**config.mk**
```make
export PLATFORM = ihp-sg13g2
export DESIGN_NAME = am2901_useq
export DESIGN_NICKNAME = d
export VERILOG_FILES = /design/src/rtl/am2901_useq.sv
export SDC_FILE = /design/constraint.sdc
export NUM_CORES = 1
export LEC_CHECK = 0
export CORE_MARGIN = 20
export CORE_UTILIZATION = 57
export CTS_BUF_LIST = sg13g2_buf_4 sg13g2_buf_8
export CTS_CLUSTER_DIAMETER = 40
export CTS_CLUSTER_SIZE = 6
export DETAILED_ROUTE_END_ITERATION = 8
export DONT_BUFFER_PORTS = 1
export HOLD_SLACK_MARGIN = 0.12
export PLACE_DENSITY = 0.79
export SYNTH_ARGS = -nofsm -noshare
export SYNTH_HDL_FRONTEND = slang
export SYNTH_SLANG_ARGS = --single-unit
```
**constraint.sdc**
```tcl
create_clock -name clk -period 1.45 [get_ports clk]
set_input_delay 0.29 -clock clk [delete_from_list [all_inputs] [get_ports clk]]
set_output_delay 0.29 -clock clk [all_outputs]
set_load 0.01 [all_outputs]
```
**src/rtl/am2901_useq.sv**
```systemverilog
// am2901_useq: microprogram sequencer with flags, return stack, loop counter and halt (optional SEQ_STACK_TRAP_EN)
module am2901_useq #(
    parameter int AW    = 8,
    parameter int DEPTH = 4,
    parameter int CW    = 8
) (
    input  logic          clk,
    input  logic          reset_n,
    input  logic          hold,
    input  logic [2:0]    seq_op,
    input  logic [AW-1:0] br_addr,
    input  logic [CW-1:0] ct_data,
    input  logic [2:0]    cond_sel,
    input  logic          cond_pol,
    input  logic          flag_ld,
    input  logic          z,
    input  logic          ovr,
    input  logic          c4,
    input  logic          f3,
    output logic [AW-1:0] uaddr,
    output logic          stk_empty,
    output logic          stk_full,
    output logic          halted,
    output logic          trap
);
    localparam int PW = $clog2(DEPTH);
    localparam logic [PW:0] SP_FULL = (PW+1)'(DEPTH);

    logic [AW-1:0] uaddr_q, uaddr_d, next_a;
    logic [PW:0]   sp_q, sp_d;
    logic [PW-1:0] top_q, top_d, top_m1;
    logic [CW-1:0] ctr_q, ctr_d;
    logic [3:0]    flag_q, flag_d;
    logic          halted_q, halted_d, trap_q, trap_d;
    logic          cond, run, push, pop;
    logic [AW-1:0] stk_q [DEPTH];

    // The stack is a ring: top_q is the next write slot, so a push on full
    // silently overwrites the oldest entry while sp_q saturates at DEPTH.
    assign next_a    = uaddr_q + 1'b1;
    assign top_m1    = top_q - 1'b1;
    assign run       = !hold && !halted_q;
    assign cond      = (cond_sel[2] | flag_q[cond_sel[1:0]]) ^ cond_pol;
    assign stk_empty = sp_q == '0;
    assign stk_full  = sp_q == SP_FULL;
    assign uaddr     = uaddr_q;
    assign halted    = halted_q;
    assign trap      = trap_q;

    // Next-state decode of the sequencer opcode
    always_comb begin
        uaddr_d  = uaddr_q;
        ctr_d    = ctr_q;
        halted_d = halted_q;
        trap_d   = trap_q;
        push     = 1'b0;
        pop      = 1'b0;
        if (run) begin
            uaddr_d = next_a;
            case (seq_op)
                3'd1: uaddr_d = br_addr;
                3'd2: uaddr_d = cond ? br_addr : next_a;
                3'd3: if (cond) begin
`ifdef SEQ_STACK_TRAP_EN
                    if (stk_full) begin
                        uaddr_d = '1;
                        trap_d  = 1'b1;
                    end else begin
                        push    = 1'b1;
                        uaddr_d = br_addr;
                    end
`else
                    push    = 1'b1;
                    uaddr_d = br_addr;
`endif
                end
                3'd4: if (cond && !stk_empty) begin
                    pop     = 1'b1;
                    uaddr_d = stk_q[top_m1];
                end
                3'd5: ctr_d = ct_data;
                3'd6: if (ctr_q != '0) begin
                    ctr_d   = ctr_q - 1'b1;
                    uaddr_d = br_addr;
                end
                3'd7: begin
                    uaddr_d  = uaddr_q;
                    halted_d = 1'b1;
                end
                default: uaddr_d = next_a;
            endcase
        end
        sp_d   = push ? (stk_full ? sp_q : sp_q + 1'b1) : pop ? sp_q - 1'b1 : sp_q;
        top_d  = push ? top_q + 1'b1 : pop ? top_m1 : top_q;
        flag_d = (run && flag_ld) ? {f3, c4, ovr, z} : flag_q;
    end

    // Control state registers with asynchronous clear
    always_ff @(posedge clk or negedge reset_n) begin
        if (!reset_n) begin
            uaddr_q  <= '0;
            sp_q     <= '0;
            top_q    <= '0;
            ctr_q    <= '0;
            flag_q   <= '0;
            halted_q <= 1'b0;
            trap_q   <= 1'b0;
        end else begin
            uaddr_q  <= uaddr_d;
            sp_q     <= sp_d;
            top_q    <= top_d;
            ctr_q    <= ctr_d;
            flag_q   <= flag_d;
            halted_q <= halted_d;
            trap_q   <= trap_d;
        end
    end

    // Stack storage needs no reset; sp_q alone decides which entries are live
    always_ff @(posedge clk) begin
        if (push) stk_q[top_q] <= next_a;
    end
endmodule

```
==> summary.txt, run 1 <==
Route
  • WL final: 10.47 mm
  • DRC: 0
  • Detailed Route Iter0 Violations: 135
  • Vias: 2,383
  • Avg WL per Cell: 28.07 um
  • Final ANT Viol Nets: 0
  • Pre-antenna DRT Iters: 4
  • Vias per cell: 6.389

Floorplan
  • DIE AREA: 19,310 um^2
  • Tap cells: 0
  • I/O pins: 43
  • Initial core utilization: 60.04%
  • Die W: 139.0 um
  • Core area: 9299 um^2
  • FP Rows: 25
  • Die H: 139.0 um

Global route
  • Largest net degree at the start of global routing: 27
  • Vias in the first global route: 2,380
  • Tot GR Track Use: 7.661%
  • Antenna violations before repair: 0
  • Metal2 Use GR: 19.26%
  • Metal3 layer usage reported by global route: 12.23%
  • Congestion Overflow GR: 0
  • Metal4 usage: 0%
  • Gr busiest metal: Metal2
  • First-pass GRT wire length: 16.09 mm

Clock tree
  • CTS tree: done
  • Clock H-tree levels: 4
  • Maximum buffer depth of the clock tree: 2
  • Clk sink count: 58
  • CTS buffer count: 17
  • Post-CTS setup buffer count: 0
  • CTS Root Cell: buf_4
  • Worst-path clk slew: 0.03 ns
  • Clk Latency, worst-skew pair: 0.33 ns

Outcome
  • Status: complete, but fails checks
  • Failing checks: fanout limit

Timing
  • Max-slew violations: 0
  • Max_slew headroom: 87.94%
  • Fin. Hold Viols: 0
  • Slew @ Worst Pin: 0.3024 ns
  • Fmax: 719.8 MHz
  • Unrepaired setup endpoints after global routing: yes
  • Fin Clk Skew: 0.002653 ns
  • Max-fanout violation count: 1
  • Period utilization: 95.81%
  • Final Worst Setup Slack: 0.06070 ns
  • Sum Neg Setup Slack: 0 ns
  • Period minus WS final: 1.389 ns
  • Final setup viols: 0

Synth
  • Yosys reg bits: 58
  • Area leader, netlist: dfrbpq_1
  • Synth top area share: 50.90%
  • Area contributors post-synth: dfrbpq_1, mux2_1, mux4_1
  • Count leader, synth: dfrbpq_1
  • Post-Syn Area: 5583 um^2
  • Sequential area share after synthesis: 50.90%
  • Post-synthesis cell type count: 34
  • Avg Inst Size Synth: 19.45 um^2
  • Compound-gate portion of the synthesized area: 10.36%
  • Post-synthesis mux area share: 18.17%
  • Area share of xor/xnor cells in the synthesized design: 2.860%
  • Main flop type after synthesis: dfrbpq_1
  • Combinational family with the most area after synthesis: multiplexers
  • Synth top cells by count: dfrbpq_1, mux2_1, o21ai_1, nand2_1, inv_1
  • YS warnings: 1
  • Simple-Gate Fraction of Synth Area: 14.27%
  • Mapped Cells: 287

Worst setup path
  • CP Max Fanout: 8
  • Critical path class: flip-flop to flip-flop
  • CP arrival: 1.59 ns
  • Critical R2R Launch: flag_q[1]$_DFFE_PN0P_
  • Slowest-stage cell, CP: o21ai_1
  • CP Cell Sequence: nand2b_1 > and4_1 > o21ai_1 > a21o_1 > o21ai_1 > buf_8 > a221oi_1 > a22oi_1
  • CP required: 1.65 ns
  • Critical path's largest stage delay: 0.21 ns
  • R2R Path End: uaddr[3]$_DFFE_PN0P_
  • CP Buf/Inv Count: 1
  • Startpoint types: flip-flop
  • CP top delay family: compound AO/OA/AOI/OAI gates
  • Flop2flop setup slack: 0.06 ns
  • Worst-case reg-to-reg path depth: 8
  • CP most frequent cell: o21ai_1
  • Setup crit end kind: flip-flop

Placed design
  • Final HPWL DP: 7.633 mm
  • IO Port Bufs: 0
  • Pre-CTS setup slack: -0.05071 ns
  • Placer Congestion: 0.5159
  • Placed cell area: 6029 um^2

Power
  • Max VDD drop: 3.722 mV
  • Leak: 208.6 nW
  • Overall power: 0.003688 W
  • Pwr Density: 550.5 nW/um^2

Cells and area
  • Nets: 400
  • Share of cells above drive strength 1: 9.651%
  • Final instance area: 6699 um^2
  • P&R area growth vs syn: 19.99%
  • Ant diodes: 0

Job
  • # Max-Cap Violations: 0

Worst hold path
  • Hold endpoint: uaddr[5]$_DFFE_PN0P_
  • Hold depth: 2
  • Hold Crit Class: input pin to flip-flop
  • Hold Startpoint: br_addr[5]
==> report_power, final <==
part           internal [W]  switching [W]  total [W]
sequential          0.00215      0.0000180    0.00217
clock              0.000842       0.000470    0.00131
combinational     0.0000946       0.000112   0.000207
total               0.00309       0.000600    0.00369
==> cells in the final DEF (no fill, tap or decap), types with 3 or more instances in the layout <==
cell type and count:
a221oi_1 4, buf_4 3, nor3_2 3, nand3_1 15
and2_1 3, dfrbpq_1 58, nand2b_1 10, nor3_1 5
nor2_1 10, buf_1 21, nand4_1 4, buf_8 22
a21oi_1 8, tiehi 32, a21o_1 5, nand3b_1 5
mux2_1 38, dlygate4sd3_1 13, a22oi_1 11, xnor2_1 9
inv_1 22, o21ai_1 26, or2_1 3, nand2_1 17
mux4_1 8
==> worst max path at each step <==
stage | from | cells past startpoint | to
6_report | flag_q[1]$_DFFE_PN0P_ | 8 | uaddr[3]$_DFFE_PN0P_
5_1_grt | flag_q[1]$_DFFE_PN0P_ | 8 | uaddr[3]$_DFFE_PN0P_
2_1_floorplan | cond_sel[1] | 6 | stk_q[0][5]$_DFFE_PP_
3_5_place_dp | cond_sel[1] | 8 | uaddr[3]$_DFFE_PN0P_
4_1_cts | flag_q[1]$_DFFE_PN0P_ | 8 | uaddr[3]$_DFFE_PN0P_
3_3_place_gp | cond_sel[1] | 8 | uaddr[4]$_DFFE_PN0P_
==> metal layers <==
metal	wire, um	up-vias
Metal1	-	1235
Metal2	5581	1096
Metal3	4647	48
Metal5	19	-
Metal4	222	4
==> per-stage QoR <==
step | util [%] | std cells | hold slack, ns
after detailed placement | 64.84 | 333 | 0.2841
after floorplan | - | 318 | 0.2623
after global routing | 72.04 | 373 | 0.1227
after global placement | 64.84 | 333 | 0.2816
after CTS | 71.34 | 367 | 0.1205
final | 72.04 | 373 | 0.1354
==> timing repair <==
| action | in CTS | in global routing |
|---|---|---|
| endpoints found under the hold margin | 35 | 2 |
| hold buffers | 11 | 2 |
| endpoints found under the setup margin | 0 | 2 |
| resized for setup | 0 | 1 |
==> worst register-to-register path: stages, from the launching register on <==
cell      delay [ns]
dfrbpq_1        0.19
nand2b_1        0.08
and4_1          0.12
o21ai_1         0.21
a21o_1          0.18
o21ai_1         0.10
buf_8           0.11
a221oi_1        0.19
a22oi_1         0.09
==> cell type report <==
type                    count  area, um^2
clock buffers              17       391.9
clock inverters             6       32.66
fillers                   404        2600
inverters                  16       87.09
multi-input cells         199        2553
flip-flops and latches     58        2841
tie cells                  33       239.5
repair buffers             44       553.4
==> kinds of logic (layout without fill, tap and decap cells) <==
group,Yosys count,count (layout)
other,2,33
multiplexers,47,47
AO/OA/AOI/OAI,56,56
buffers and inverters,28,83
AND/OR/NAND/NOR,85,85
XOR/XNOR,11,11
flip-flops,58,58
==> registers in the layout (all words and copies together) (netlist names) <==
signal and cells:
flag_q 4, ctr_q 8, uaddr 8, top_q 2, stk_q 32, sp_q 3
halted 1
No activity file was read; power rests on OpenSTA's default activity.
==> run 2, diff against run 1 <==
--- a/config.mk
+++ b/config.mk
@@ -14,5 +14,5 @@
 export DONT_BUFFER_PORTS = 1
 export HOLD_SLACK_MARGIN = 0.12
-export PLACE_DENSITY = 0.79
+export PLACE_DENSITY = 0.81
 export SYNTH_ARGS = -nofsm -noshare
 export SYNTH_HDL_FRONTEND = slang
==> constraint.sdc (replaced) <==
create_clock -name clk -period 1.45 [get_ports clk]
set_input_delay 0.0725 -clock clk [delete_from_list [all_inputs] [get_ports clk]]
set_output_delay 0.0725 -clock clk [all_outputs]
set_load 0.01 [all_outputs]
==> run 2 against run 1 <==
  * The flow still finishes with violations (fanout limit)
  * Sequential power about the same
  * First-iteration DRC count increased by 17%
  * Non-clock buffer count grew 21
  * Combinational power up 14%
  * Critical endpoint unchanged
==> summary.txt, run 2 (synthesis gave the netlist of run 1 again) <==
Timing
  • Fin. Hold Viols: 0 (unchanged)
  • Period minus WS final: 1.397 ns (+0.007275 ns)
  • Final setup viols: 0 (unchanged)
  • Max-fanout violation count: 1 (unchanged)
  • Slew @ Worst Pin: 0.3103 ns (+0.007834 ns)
  • Period utilization: 96.32% (+0.50 points)
  • Max_slew headroom: 87.63% (-0.31 points)
  • Final Worst Setup Slack: 0.05342 ns (-0.007275 ns)
  • Fin Clk Skew: 0.005810 ns (+0.003157 ns)
  • Max-slew violations: 0 (unchanged)
  • Fmax: 716.0 MHz (-0.52%)

Route
  • Avg WL per Cell: 28.46 um (+1.4%)
  • Vias per cell: 6.434 (+0.71%)
  • Metal3 Wirelength: 5.009 mm (+7.8%)
  • Pre-antenna DRT Iters: 4 (unchanged)
  • Vias: 2,535 (+6.4%)
  • Metal4 routed WL: 367 um (+65%)
  • Wl on Metal2: 5.836 mm (+4.6%)
  • Final ANT Viol Nets: 0 (unchanged)
  • DRC: 0 (unchanged)
  • WL final: 11.21 mm (+7.1%)
  • Detailed Route Iter0 Violations: 158 (+17%)

Cells and area
  • Reg area: 2841 um^2 (unchanged)
  • Most common cell after layout, fill and taps aside: dfrbpq_1
  • P&R area growth vs syn: 24.86%
  • Largest Register: stk_q
  • Most frequent cells in the layout: dfrbpq_1, mux2_1, tiehi, dlygate4sd3_1, o21ai_1
  • Fill cell count: 368 (-8.9%)
  • Max reg flops: 32 (unchanged)
  • Ant diodes: 0 (unchanged)
  • Nets: 421 (+5.3%)
  • Share of cells above drive strength 1: 9.645% (about the same)
  • Multi-input logic area: 2553 um^2 (unchanged)
  • Fin cells: 394 (+5.6%)

Clock tree
  • CTS buffer count: 17 (unchanged)
  • Maximum buffer depth of the clock tree: 2 (unchanged)
  • Worst-path clk slew: 0.03 ns (about the same)
  • Clk Latency, worst-skew pair: 0.33 ns (about the same)
  • CTS Root Cell: buf_4
  • CTS tree: done
  • Clk sink count: 58 (unchanged)
  • Clock H-tree levels: 4 (unchanged)

Placed design
  • Placer Congestion: 0.5160 (about the same)
  • Dpl cells: 332 (-0.30%)
  • Final HPWL DP: 7.488 mm (-1.9%)
  • IO Port Bufs: 0 (unchanged)
  • Pre-CTS setup slack: 0.05389 ns (+0.1046 ns)

Worst setup path
  • CP top delay family: compound AO/OA/AOI/OAI gates
  • CP Cell Sequence: mux2_2 > or3_2 > nand3b_1 > buf_4 > a21o_1 > o21ai_1 > buf_4 > a221oi_1 > a22oi_1
  • Critical Path Start: flag_q[0]$_DFFE_PN0P_
  • CP arrival: 1.59 ns (about the same)
  • Critical path's largest stage delay: 0.18 ns (-0.03 ns)
  • Setup crit end kind: flip-flop
  • CP most frequent cell: buf_4
  • CP Max Fanout: 8 (unchanged)
  • CP Buf/Inv Count: 2 (+1)
  • Slowest-stage cell, CP: dfrbpq_1
  • Critical path class: flip-flop to flip-flop
  • CP required: 1.64 ns (about the same)
  • Critical R2R Launch: flag_q[0]$_DFFE_PN0P_
  • Startpoint types: flip-flop

Floorplan
  • Die W: 139.0 um (unchanged)
  • DIE AREA: 19,310 um^2 (unchanged)
  • Core area: 9299 um^2 (unchanged)
  • Die H: 139.0 um (unchanged)
  • FP Rows: 25 (unchanged)
  • Tap cells: 0 (unchanged)
  • Initial core utilization: 60.04% (unchanged)
  • I/O pins: 43 (unchanged)

Global route
  • Largest net degree at the start of global routing: 27 (unchanged)
  • Antenna violations before repair: 0 (unchanged)
  • First-pass GRT wire length: 17.19 mm (+6.8%)
  • Congestion Overflow GR: 0 (unchanged)
  • Tot GR Track Use: 8.155% (+0.49 points)
  • Vias in the first global route: 2,557 (+7.4%)

Power
  • Max VDD drop: 5.520 mV (+48%)
  • Overall power: 0.003720 W (+0.89%)
  • Leak: 201.8 nW (-3.3%)
  • Pwr Density: 533.7 nW/um^2 (-3.0%)

Worst hold path
  • Hold Startpoint: seq_op[1]
  • Hold Crit Class: input pin to flip-flop

Outcome
  • Status: complete, but fails checks
  • Failing checks: fanout limit

Job
  • # Max-Cap Violations: 0 (unchanged)
-- run 2: changes by cell type in the layout (fill, tap and decap cells not counted), sizes merged --
cell and delta:
buf +3, dlygate4sd3 +18
-- run 2: area by class of cell --
cell class                      instances  area share, %
Sequential cell                        58          40.76
Timing Repair Buffer                   65          11.84
Clock buffer                           17          5.622
Clock inverter                          6         0.4685
Tie cell                               33          3.436
Inverter                               16          1.249
Multi-Input combinational cell        199          36.62
-- run 2: worst min-delay path: stages --
cell	delay, ns
nor2_1	0.05
o21ai_1	0.06
buf_4	0.10
nand3_1	0.05
nand3_1	0.06
-- run 2: metrics by stage --
| stage | hold WS, ns | area (um^2) | utilization [%] | TNS [ns] |
|---|---|---|---|---|
| after floorplan | 0.1540 | 5808 | - | 0 |
| after global placement | 0.1590 | 5962 | 64.12 | 0 |
| after detailed placement | 0.1606 | 5962 | 64.12 | 0 |
| after CTS | 0.1247 | 6877 | 73.95 | 0 |
| after global routing | 0.1219 | 6971 | 74.97 | -0.2122 |
| final | 0.1163 | 6971 | 74.97 | 0 |
-- run 2: routing by layer --
layer	track usage [%]	vias to the layer above	share of wire [%]
Metal1	-	1269	-
Metal2	20.27	1195	52
Metal5	0	-	0.018
Metal4	0.2165	2	3.3
Metal3	13.03	69	45
-- run 2: power breakdown --
group          switching, W  internal [W]  total (W)
logic              0.000123      0.000114   0.000237
clock network      0.000473      0.000842    0.00131
registers         0.0000178       0.00215    0.00217
total              0.000614       0.00311    0.00372
-- run 2: worst paths after layout --
path	to	slack [ns]	cells after the start
worst max-delay path	uaddr[3]$_DFFE_PN0P_	0.05	9
worst min-delay path	uaddr[7]$_DFFE_PN0P_	0.12	5
worst max register to register	uaddr[3]$_DFFE_PN0P_	0.05	9
worst min register to register	stk_q[3][0]$_DFFE_PP_	0.30	2
max in group asynchronous	flag_q[3]$_DFFE_PN0P_	0.45	4
min in group asynchronous	uaddr[4]$_DFFE_PN0P_	0.53	2
-- run 2: repair_timing --
| item | 4_1_cts | 5_1_grt |
|---|---|---|
| hold buffers | 30 | 1 |
| endpoints found under the hold margin | 52 | 1 |
| gates resized for setup | 0 | 3 |
| setup buffers | 0 | 4 |
| endpoints found under the setup margin | 0 | 35 |
==> run 3, diff against run 2 <==
CORE_UTILIZATION = 60   (was 57)
clock period = 1.8 ns   (was 1.45 ns; I/O delays follow)
==> run 3 against run 2 <==
  * The flow still finishes with violations (fanout limit)
  * Routed wire length is 0.93% higher
  * Worst setup slack improved by 0.021 ns
  * Global-route usage grew 0.35 points
  * Critical path type unchanged
  * Largest power group unchanged
==> summary.txt, run 3 (synthesis gave the netlist of run 1 again) <==
Cells and area
  • P&R area growth vs syn: 23.85%
  • Most common cell after layout, fill and taps aside: dfrbpq_1
  • Nets: 413 (-1.9%)
  • Largest Register: stk_q
  • Max reg flops: 32 (unchanged)
  • Most frequent cells in the layout: dfrbpq_1, mux2_1, dlygate4sd3_1, tiehi, o21ai_1
  • Share of cells above drive strength 1: 8.031% (-1.6 points)
  • Layout Utilization: 79.40% (+4.4 points)
  • Ant diodes: 0 (unchanged)

Route
  • Metal4 routed WL: 780 um (+110%)
  • Pre-antenna DRT Iters: 4 (unchanged)
  • Avg WL per Cell: 29.32 um (+3.0%)
  • WL final: 11.32 mm (+0.93%)
  • Vias per cell: 6.632 (+3.1%)
  • Metal3 Wirelength: 4.994 mm (-0.30%)
  • Vias: 2,560 (+0.99%)
  • Final ANT Viol Nets: 0 (unchanged)
  • DRC: 0 (unchanged)
  • Wl on Metal2: 5.543 mm (-5.0%)
  • Detailed Route Iter0 Violations: 182 (+15%)

Timing
  • Max_slew headroom: 86.88% (-0.74 points)
  • Sum Neg Setup Slack: 0 ns (unchanged)
  • Max-slew violations: 0 (unchanged)
  • Period utilization: 95.84% (-0.48 points)
  • Fin Clk Skew: 0.004094 ns (-0.001716 ns)
  • Final Worst Setup Slack: 0.07491 ns (+0.02149 ns)
  • Max-fanout violation count: 1 (unchanged)
  • Slew @ Worst Pin: 0.3289 ns (+0.01860 ns)
  • Final setup viols: 0 (unchanged)
  • Unrepaired setup endpoints after global routing: no
  • Fin. Hold Viols: 0 (unchanged)
  • Fmax: 579.7 MHz (-19%)
  • Period minus WS final: 1.725 ns (+0.3285 ns)

Worst setup path
  • CP Max Fanout: 8 (unchanged)
  • Setup crit end kind: flip-flop
  • Startpoint types: flip-flop
  • CP arrival: 1.94 ns (+0.35 ns)
  • CP top delay family: buffers and inverters
  • CP Buf/Inv Count: 2 (unchanged)
  • CP most frequent cell: nand3_1
  • Critical path's largest stage delay: 0.43 ns (+0.25 ns)
  • CP required: 2.01 ns (+0.37 ns)
  • CP Cell Sequence: nor2_1 > nand3_1 > dlygate4sd3_1 > a21oi_2 > nand3_1 > buf_2 > mux2_1
  • Slowest-stage cell, CP: dlygate4sd3_1
  • Critical path class: flip-flop to flip-flop

Clock tree
  • CTS buffer count: 17 (unchanged)
  • CTS tree: done
  • Clk sink count: 58 (unchanged)
  • Clock H-tree levels: 4 (unchanged)
  • Maximum buffer depth of the clock tree: 2 (unchanged)
  • Worst-path clk slew: 0.03 ns (about the same)
  • CTS Root Cell: buf_4
  • Clk Latency, worst-skew pair: 0.33 ns (about the same)

Floorplan
  • DIE AREA: 18,620 um^2 (-3.6%)
  • Tap cells: 0 (unchanged)
  • Initial core utilization: 64.10% (+4.1 points)
  • I/O pins: 43 (unchanged)
  • Die H: 136.5 um (-1.8%)
  • Core area: 8709 um^2 (-6.3%)
  • FP Rows: 24 (-4.0%)
  • Die W: 136.5 um (-1.8%)

Power
  • Leak: 167.5 nW (-17%)
  • Max VDD drop: 3.957 mV (-28%)
  • Pwr Density: 432.5 nW/um^2 (-19%)
  • Overall power: 0.002991 W (-20%)

Placed design
  • Final HPWL DP: 7.272 mm (-2.9%)
  • IO Port Bufs: 0 (unchanged)
  • Pre-CTS setup slack: 0.3073 ns (+0.2534 ns)
  • Placer Congestion: 0.5003 (-3.0%)

Global route
  • Largest net degree at the start of global routing: 27 (unchanged)
  • Tot GR Track Use: 8.507% (+0.35 points)
  • Vias in the first global route: 2,562 (+0.20%)
  • Antenna violations before repair: 0 (unchanged)
  • Congestion Overflow GR: 0 (unchanged)
  • First-pass GRT wire length: 16.93 mm (-1.5%)

Outcome
  • Failing checks: fanout limit
  • Status: complete, but fails checks

Worst hold path
  • Hold Crit Class: input pin to flip-flop

Job
  • # Max-Cap Violations: 0 (unchanged)
## run 3: cell count changes in the layout (fill, tap and decap cells not counted), sizes merged
cell,delta
dlygate4sd3,+5
buf,-13
## run 3: repair_timing
| action | CTS | global route |
|---|---|---|
| setup buffers | 0 | 1 |
| endpoints found under the setup margin | 0 | 19 |
| hold endpoints to repair | 53 | 0 |
| hold buffers | 36 | 0 |
| resized for setup | 0 | 4 |
## run 3: path summary, 6_finish.rpt
kind	from	endpoint	slack [ns]	cells past startpoint
min in group asynchronous	reset_n	top_q[0]$_DFFE_PN0P_	0.46	2
min	seq_op[2]	ctr_q[7]$_DFFE_PN0P_	0.13	5
max	halted$_DFFE_PN0P_	stk_q[3][4]$_DFFE_PP_	0.07	7
max reg2reg	halted$_DFFE_PN0P_	stk_q[3][4]$_DFFE_PP_	0.07	7
min reg2reg	sp_q[1]$_DFFE_PN0P_	sp_q[1]$_DFFE_PN0P_	0.31	1
max in group asynchronous	reset_n	ctr_q[1]$_DFFE_PN0P_	0.95	3
## run 3: through the flow
stage / hold WS (ns) / cells / cell area [um^2]
5_1_grt: 0.1268 / 386 / 6915
3_5_place_dp: 0.1904 / 322 / 5835
4_1_cts: 0.1212 / 381 / 6848
3_3_place_gp: 0.1804 / 322 / 5835
2_1_floorplan: 0.1715 / 318 / 5808
6_report: 0.1329 / 386 / 6915
## run 3: layout make-up
class                      instances  area, um^2
sequential                        58        2841
multi-input combinational        199        2560
fill                             324        1794
timing repair buffer              57       762.0
clock buffer                      17       391.9
tie                               33       239.5
inverter                          16       87.09
clock inverter                     6       32.66
## run 3: metal layers
metal | vias to the layer above | global-route usage, % | part of all wire [%]
Metal4 | 0 | 0.3334 | 6.9
Metal3 | 116 | 13.68 | 44
Metal1 | 1252 | - | -
Metal5 | - | 0 | 0
Metal2 | 1192 | 20.88 | 49
## run 3: worst min-delay path: cells and delay by family
family / cells / cell delay [ns]
AND/OR/NAND/NOR: 2 / 0.11
AO/OA/AOI/OAI: 3 / 0.22
## run 3: report_power, final
group | total (W) | switching [W] | internal (W)
sequential | 0.00175 | 0.0000142 | 0.00173
combinational | 0.000185 | 0.0000958 | 0.0000889
clock | 0.00106 | 0.000381 | 0.000678
